## config.mk

```make
export PLATFORM = asap7
export DESIGN_NAME = fetch_stage
export DESIGN_NICKNAME = d
export VERILOG_FILES = /design/src/rtl/fetch_stage.sv
export SDC_FILE = /design/constraint.sdc
export NUM_CORES = 1
export LEC_CHECK = 0
export BUFFER_PORTS_ARGS = -buffer_cell BUFx2_ASAP7_75t_R
export CAP_MARGIN = 10
export CORE_MARGIN = 1.2
export CORE_UTILIZATION = 40
export CORNER = TC
export DETAILED_ROUTE_END_ITERATION = 8
export PLACE_DENSITY = 0.76
export RECOVER_POWER = 25
export SETUP_SLACK_MARGIN = 50.0
export SKIP_CTS_REPAIR_TIMING = 1
export SLEW_MARGIN = 40
export SYNTH_ARGS = -nofsm -noshare
export SYNTH_HDL_FRONTEND = slang
export SYNTH_SLANG_ARGS = --single-unit
```

## constraint.sdc

```tcl
# times in ps, capacitances in fF
create_clock -name clk -period 320 [get_ports clk]
set_clock_uncertainty 10 [all_clocks]
set_input_delay 64 -clock clk [delete_from_list [all_inputs] [get_ports clk]]
set_output_delay 64 -clock clk [all_outputs]
set_load 1 [all_outputs]
```

## src/rtl/fetch_stage.sv

```systemverilog
// Instruction fetch stage: owns the PC, fetches over a req/ack handshake and
// offers one instruction at a time downstream until STOP is consumed.
module fetch_stage #(
    parameter int ADDR_W   = 8,
    parameter int INSTR_W  = 16,
    parameter int RESET_PC = 0
) (
    input  logic               clk,
    input  logic               reset,
    output logic               imem_req,
    output logic [ADDR_W-1:0]  imem_addr,
    input  logic               imem_ack,
    input  logic [INSTR_W-1:0] imem_rdata,
    input  logic               stall,
    input  logic               redirect,
    input  logic [ADDR_W-1:0]  redirect_pc,
    output logic [INSTR_W-1:0] instr,
    output logic [3:0]         opcode,
    output logic [ADDR_W-1:0]  instr_pc,
    output logic               instr_valid,
    output logic               halted
);

    localparam logic [1:0] IDLE  = 2'd0;
    localparam logic [1:0] FETCH = 2'd1;
    localparam logic [1:0] ISSUE = 2'd2;
    localparam logic [1:0] HALT  = 2'd3;

    localparam logic [3:0]        OP_STOP  = 4'hF;
    localparam logic [ADDR_W-1:0] PC_RESET = ADDR_W'(RESET_PC);

    logic [1:0]         state_q, state_d;
    logic [ADDR_W-1:0]  pc_q, pc_d;
    logic [INSTR_W-1:0] instr_q, instr_d;
    logic [ADDR_W-1:0]  instr_pc_q, instr_pc_d;

    always_comb begin
        state_d    = state_q;
        pc_d       = pc_q;
        instr_d    = instr_q;
        instr_pc_d = instr_pc_q;
        // Redirect outranks ack, stall and STOP in every live state; an ack
        // landing in the same cycle is simply dropped with the request.
        if (state_q != HALT && redirect) begin
            pc_d    = redirect_pc;
            state_d = FETCH;
        end else begin
            case (state_q)
                IDLE:  state_d = FETCH;
                FETCH: if (imem_ack) begin
                    instr_d    = imem_rdata;
                    instr_pc_d = pc_q;
                    pc_d       = pc_q + 1'b1;
                    state_d    = ISSUE;
                end
                ISSUE: if (!stall) begin
                    state_d = (instr_q[INSTR_W-1 -: 4] == OP_STOP) ? HALT : FETCH;
                end
                default: state_d = HALT;
            endcase
        end
    end

    always_ff @(posedge clk or posedge reset) begin
        if (reset) begin
            state_q    <= IDLE;
            pc_q       <= PC_RESET;
            instr_q    <= '0;
            instr_pc_q <= '0;
        end else begin
            state_q    <= state_d;
            pc_q       <= pc_d;
            instr_q    <= instr_d;
            instr_pc_q <= instr_pc_d;
        end
    end

    // Outputs decode registered state only, so reset drops imem_req at once.
    assign imem_req    = (state_q == FETCH);
    assign imem_addr   = pc_q;
    assign instr       = instr_q;
    assign opcode      = instr_q[INSTR_W-1 -: 4];
    assign instr_pc    = instr_pc_q;
    assign instr_valid = (state_q == ISSUE);
    assign halted      = (state_q == HALT);

endmodule

```

==> out/qor.yml, run 1 <==
outcome:
  status: "complete, no violations"
clocking:
  cts_tree: "built"
  clock-sinks: 34
  numCtsBuffers: 5
  root_buffer: "BUFx2"
  clock_path_buffers: 2
  cts.clk_slew.worst_paths_ps: 31
  clk_latency_ps: 51
  htreeDepth: 2
sta:
  fmax_ghz: 3.62
  tightestPinTransition_ps: 146
  setup-violations-final: 0
  period_share: 0.863
  finalSetupTns_ps: 0
  final_max_slew_viol_count: 0
  hold_viol_final: 0
  grt_setup_unrepaired: "yes"
  fin_crit_ps: 276
  maxSlewHeadroom: 0.545
finish:
  antenna_cells: 0
  synthToLayoutAreaGrowth_pct: 33.5
  fillers: 360
  fin_nets: 310
  drive_above_1_share: 0.504
die:
  die_h_um: 10.3
  die_width_um: 10.3
  ios: 68
  rows: 28
  coreArea_um2: 59.2
  start_util: 0.424
  fp.dieArea_um2: 107
routing:
  vias_per_cell: 5.34
  route.detailed.drc: 0
  avgRoutedWirePerCell_um: 1.48
  vias: 1805
  initialDrtViolationCount: 15
  routed_wl_um: 499
  dr.pass1.iters: 2
  ant_nets: 0
synthesis:
  yosysMostFrequentCell: "INVx1"
  synthFlopType: "DFFASRHQNx1"
  ys_seq_area_frac: 0.514
  synthTopCellsByArea: "DFFASRHQNx1 51%, OA21x2 9.8%, OR2x2 6.6%"
  ys_types: 24
  ys_warn_count: 1
  synth_common_cells: "37 x INVx1, 34 x DFFASRHQNx1, 24 x OA21x2"
  async_flop_share: 1.00
  yosys.area.top_type_share: 0.514
  syn_area_um2: 25.1
  yosysTopAreaCell: "DFFASRHQNx1"
  synth_area_per_cell_um2: 0.140
  synth_seq_cells: 34
  syn_inst: 179
worst_setup_path:
  r2r_slack_ps: 62
  r2r_start: "state_q[1]"
  worstReg2RegEnd: "instr[14]"
  crit_fanout: 8
  worstRegToRegCells: 5
  crit_start: "state_q[0]"
  worstPathRequired_ps: 246
  cp-endpoint: "halted"
  crit_path_end_kind: "output port"
  worst_setup_path_start_kind: "flop"
  crit_type: "flop to output port"
  crit_arrival_ps: 202
grt:
  grt_pass1_wl_um: 807
  track_usage: 0.0587
  grt_max_degree: 35
  grt_pass1_vias: 1671
  grt_overflow: 0
power_and_ir_drop:
  ir_drop_mv: 2.93
  p_total_mw: 0.572
  p_per_area_nw_per_um2: 17100
  leakagePower_nw: 24.6
run:
  maxCapViolations: 0
min_path:
  min_path_type: "primary input to flop"
placed_design:
  routabilityCongestion: 0.499
  numPortBuffers: 67
  hpwl_um: 398
## per-stage QoR
stage          area (µm²)  hold WS, ps  worst slack [ps]  cells   util
6_report             33.5         19.9              43.7    338  0.566
5_1_grt              33.5         16.2              34.4    338  0.566
4_1_cts              33.3         18.6              34.9    336  0.563
3_5_place_dp         32.5         60.8              47.8    328  0.549
3_3_place_gp         32.5         60.0              51.4    328  0.549
2_1_floorplan        26.5         59.0              66.4    212      -
## layout make-up
| cell class | count | area (µm²) | area share |
|---|---|---|---|
| tie cells | 34 | 1.49 | 0.0444 |
| well taps | 56 | 1.63 | 0.0488 |
| clock buffers | 8 | 0.816 | 0.0244 |
| repair buffers | 72 | 5.32 | 0.159 |
| flip-flops and latches | 34 | 12.9 | 0.385 |
| inverters | 37 | 1.62 | 0.0483 |
| multi-input cells | 97 | 9.72 | 0.290 |
## worst min-delay path by stage
| stage | from | end | slack, ps | depth (start not counted) |
|---|---|---|---|---|
| after floorplan | imem_addr[7] | instr_pc[7] | 59 | 2 |
| after global placement | imem_addr[7] | instr_pc[7] | 60 | 2 |
| after detailed placement | imem_addr[7] | instr_pc[7] | 61 | 2 |
| after CTS | redirect | state_q[0] | 19 | 2 |
| after global routing | redirect_pc[0] | imem_addr[0] | 16 | 2 |
| final | redirect_pc[0] | imem_addr[0] | 20 | 2 |
## routing by layer
metal / wire length (µm) / global-route usage
M2: 198 / 0.128
M3: 223 / 0.107
M4: 52 / 0.0272
M5: 25 / 0.0254
M6: 0 / 0
M7: 0 / 0
## cell usage in the layout (no fill, tap or decap)
| master | synthesis | routed |
|---|---|---|
| AND2x2 | 9 | 9 |
| AND3x1 | 1 | 1 |
| AND4x1 | 1 | 1 |
| AO21x1 | 8 | 8 |
| AO21x2 | 2 | 2 |
| AO32x1 | 1 | 1 |
| BUFx10 | 0 | 1 |
| BUFx2 | 7 | 73 |
| BUFx3 | 2 | 5 |
| BUFx8 | 0 | 1 |
| DFFASRHQNx1 | 34 | 34 |
| INVx1 | 37 | 37 |
| NAND2x1 | 9 | 9 |
| NAND2x2 | 1 | 1 |
| NOR2x1 | 2 | 2 |
| OA21x2 | 24 | 24 |
| OAI21x1 | 1 | 1 |
| OR2x2 | 19 | 19 |
| OR3x1 | 5 | 4 |
| OR3x2 | 0 | 1 |
| OR4x1 | 3 | 3 |
| OR4x2 | 2 | 2 |
| OR5x1 | 2 | 2 |
| TIEHIx1 | 1 | 34 |
| XNOR2x1 | 3 | 3 |
| XNOR2x2 | 4 | 4 |
## sequential cells by signal, summed over array words and instances, names as in the netlist
| register | flops |
|---|---|
| state_q | 2 |
| instr_pc | 8 |
| imem_addr | 8 |
| instr | 16 |
## where the power goes
part / internal (mW) / switching (mW)
logic: 0.137 / 0.100
clock network: 0.0424 / 0.0401
registers: 0.216 / 0.0362
total: 0.395 / 0.177
## kinds of logic (layout without fill, tap and decap cells)
group | after synthesis | in the layout | share of synthesized area
AO/OA/AOI/OAI | 36 | 36 | 0.143
AND/OR/NAND/NOR | 54 | 54 | 0.198
buffers and inverters | 47 | 117 | 0.0976
flip-flops | 34 | 34 | 0.514
XOR/XNOR | 7 | 7 | 0.0465
other | 1 | 34 | 0.00174
## critical path, cell delays in order (launching register included)
cell         delay [ps]
DFFASRHQNx1          72
BUFx3                33
NOR2x1               20
BUFx2                25
Note: power is estimated with default switching activity, not from simulation.
==> inputs of run 2 (changes only) <==
Settings changed: PLACE_DENSITY 0.76 to 0.73.
==> out/qor.yml, run 2 (same netlist as run 1, synthesis figures left out) <==
clocking:
  clock-sinks: 34
  htreeDepth: 2
  cts_tree: "built"
  cts.clk_slew.worst_paths_ps: 30
  root_buffer: "BUFx2"
  clk_latency_ps: 53
  numCtsBuffers: 5
  clock_path_buffers: 2
sta:
  period_share: 0.873
  tightestPinTransition_ps: 156
  maxSlewHeadroom: 0.512
  setup-violations-final: 0
  hold_viol_final: 0
  fmax_ghz: 3.58
  final_max_slew_viol_count: 0
  fin_crit_ps: 279
  finalSetupTns_ps: 0
  grt_setup_unrepaired: "yes"
power_and_ir_drop:
  p_per_area_nw_per_um2: 17200
  ir_drop_mv: 2.87
  leakagePower_nw: 24.5
grt:
  grt_pass1_wl_um: 820
  grt_max_degree: 35
  track_usage: 0.0591
  grt_pass1_vias: 1712
  grt_overflow: 0
routing:
  route.detailed.drc: 0
  ant_nets: 0
  initialDrtViolationCount: 29
  dr.pass1.iters: 2
  vias: 1810
  avgRoutedWirePerCell_um: 1.51
  vias_per_cell: 5.37
  routed_wl_um: 508
die:
  start_util: 0.424
  die_h_um: 10.3
  ios: 68
  coreArea_um2: 59.2
  rows: 28
  die_width_um: 10.3
  fp.dieArea_um2: 107
worst_setup_path:
  crit_chain: "INVx1 -> AND2x2 -> BUFx3"
  crit_type: "flop to output port"
  crit_fanout: 6
  worstPathRequired_ps: 246
  slowest_stage: "DFFASRHQNx1"
  worst_setup_path_start_kind: "flop"
  crit_arrival_ps: 205
  cp_slowest_stage_delay_ps: 87
  crit_path_end_kind: "output port"
placed_design:
  numPortBuffers: 67
  dpl_cell_area_um2: 32.5
  routabilityCongestion: 0.501
  placed_cells: 328
  hpwl_um: 390
finish:
  largest_register_ffs: 16
  final_common_cell: "BUFx2"
  antenna_cells: 0
  drive_above_1_share: 0.502
  final_area_um2: 33.4
  synthToLayoutAreaGrowth_pct: 33.2
  final_cell_mix: "72 x BUFx2, 37 x INVx1, 34 x DFFASRHQNx1, 34 x TIEHIx1, 24 x OA21x2"
  fin_nets: 309
  instances_no_fill: 337
min_path:
  min_path_type: "primary input to flop"
outcome:
  status: "complete, no violations"
run:
  maxCapViolations: 0
-- run 2: cell types whose count changed in the layout (fill, tap and decap cells not counted) --
cell,previous run,this run
BUFx2,73,72
-- run 2: metrics by stage --
stage	power, mW	setup slack (ps)	hold slack (ps)	util
3_5_place_dp	0.498	46.1	60.8	0.549
3_3_place_gp	0.495	48.7	59.8	0.549
5_1_grt	0.598	31.4	13.9	0.565
2_1_floorplan	0.411	66.4	59.0	-
4_1_cts	0.580	33.2	15.9	0.563
6_report	0.574	40.6	18.1	0.565
-- run 2: final timing paths --
kind | start | end | slack [ps] | cells after the start
hold reg to reg | imem_addr[7] | instr_pc[7] | 53 | 2
hold / removal | redirect_pc[0] | imem_addr[0] | 18 | 2
max in group asynchronous | reset | imem_addr[1] | 215 | 3
min in group asynchronous | reset | instr[11] | 44 | 3
setup / recovery | state_q[1] | instr_valid | 41 | 3
setup reg to reg | state_q[0] | instr_pc[2] | 60 | 4
-- run 2: final cells by class --
type / instances / area [µm²]
timing repair buffer: 71 / 5.25
tie: 34 / 1.49
clock buffer: 8 / 0.816
sequential: 34 / 12.9
tap: 56 / 1.63
multi-input combinational: 97 / 9.72
inverter: 37 / 1.62
fill: 364 / 25.8
-- run 2: metal layers --
metal  global-route usage  vias up  wire length [µm]
M7                      0        -                 0
M6                      0        0                 0
M5                 0.0216        0                24
M4                 0.0309       34                46
M3                  0.105       93               221
M2                  0.133      969               216
M1                      -      714                 -
-- run 2: worst max-delay path: cells and delay by family, from the launching register on --
kind	cells	cell delay [ps]
simple gates	1	24
flops	1	87
buf+inv	2	43
-- run 2: report_power, final --
part           switching [mW]  leakage, nW  internal, mW
sequential             0.0356         6.17         0.216
combinational           0.101         17.3         0.137
clock                  0.0417        0.955        0.0423
total                   0.178         24.5         0.395
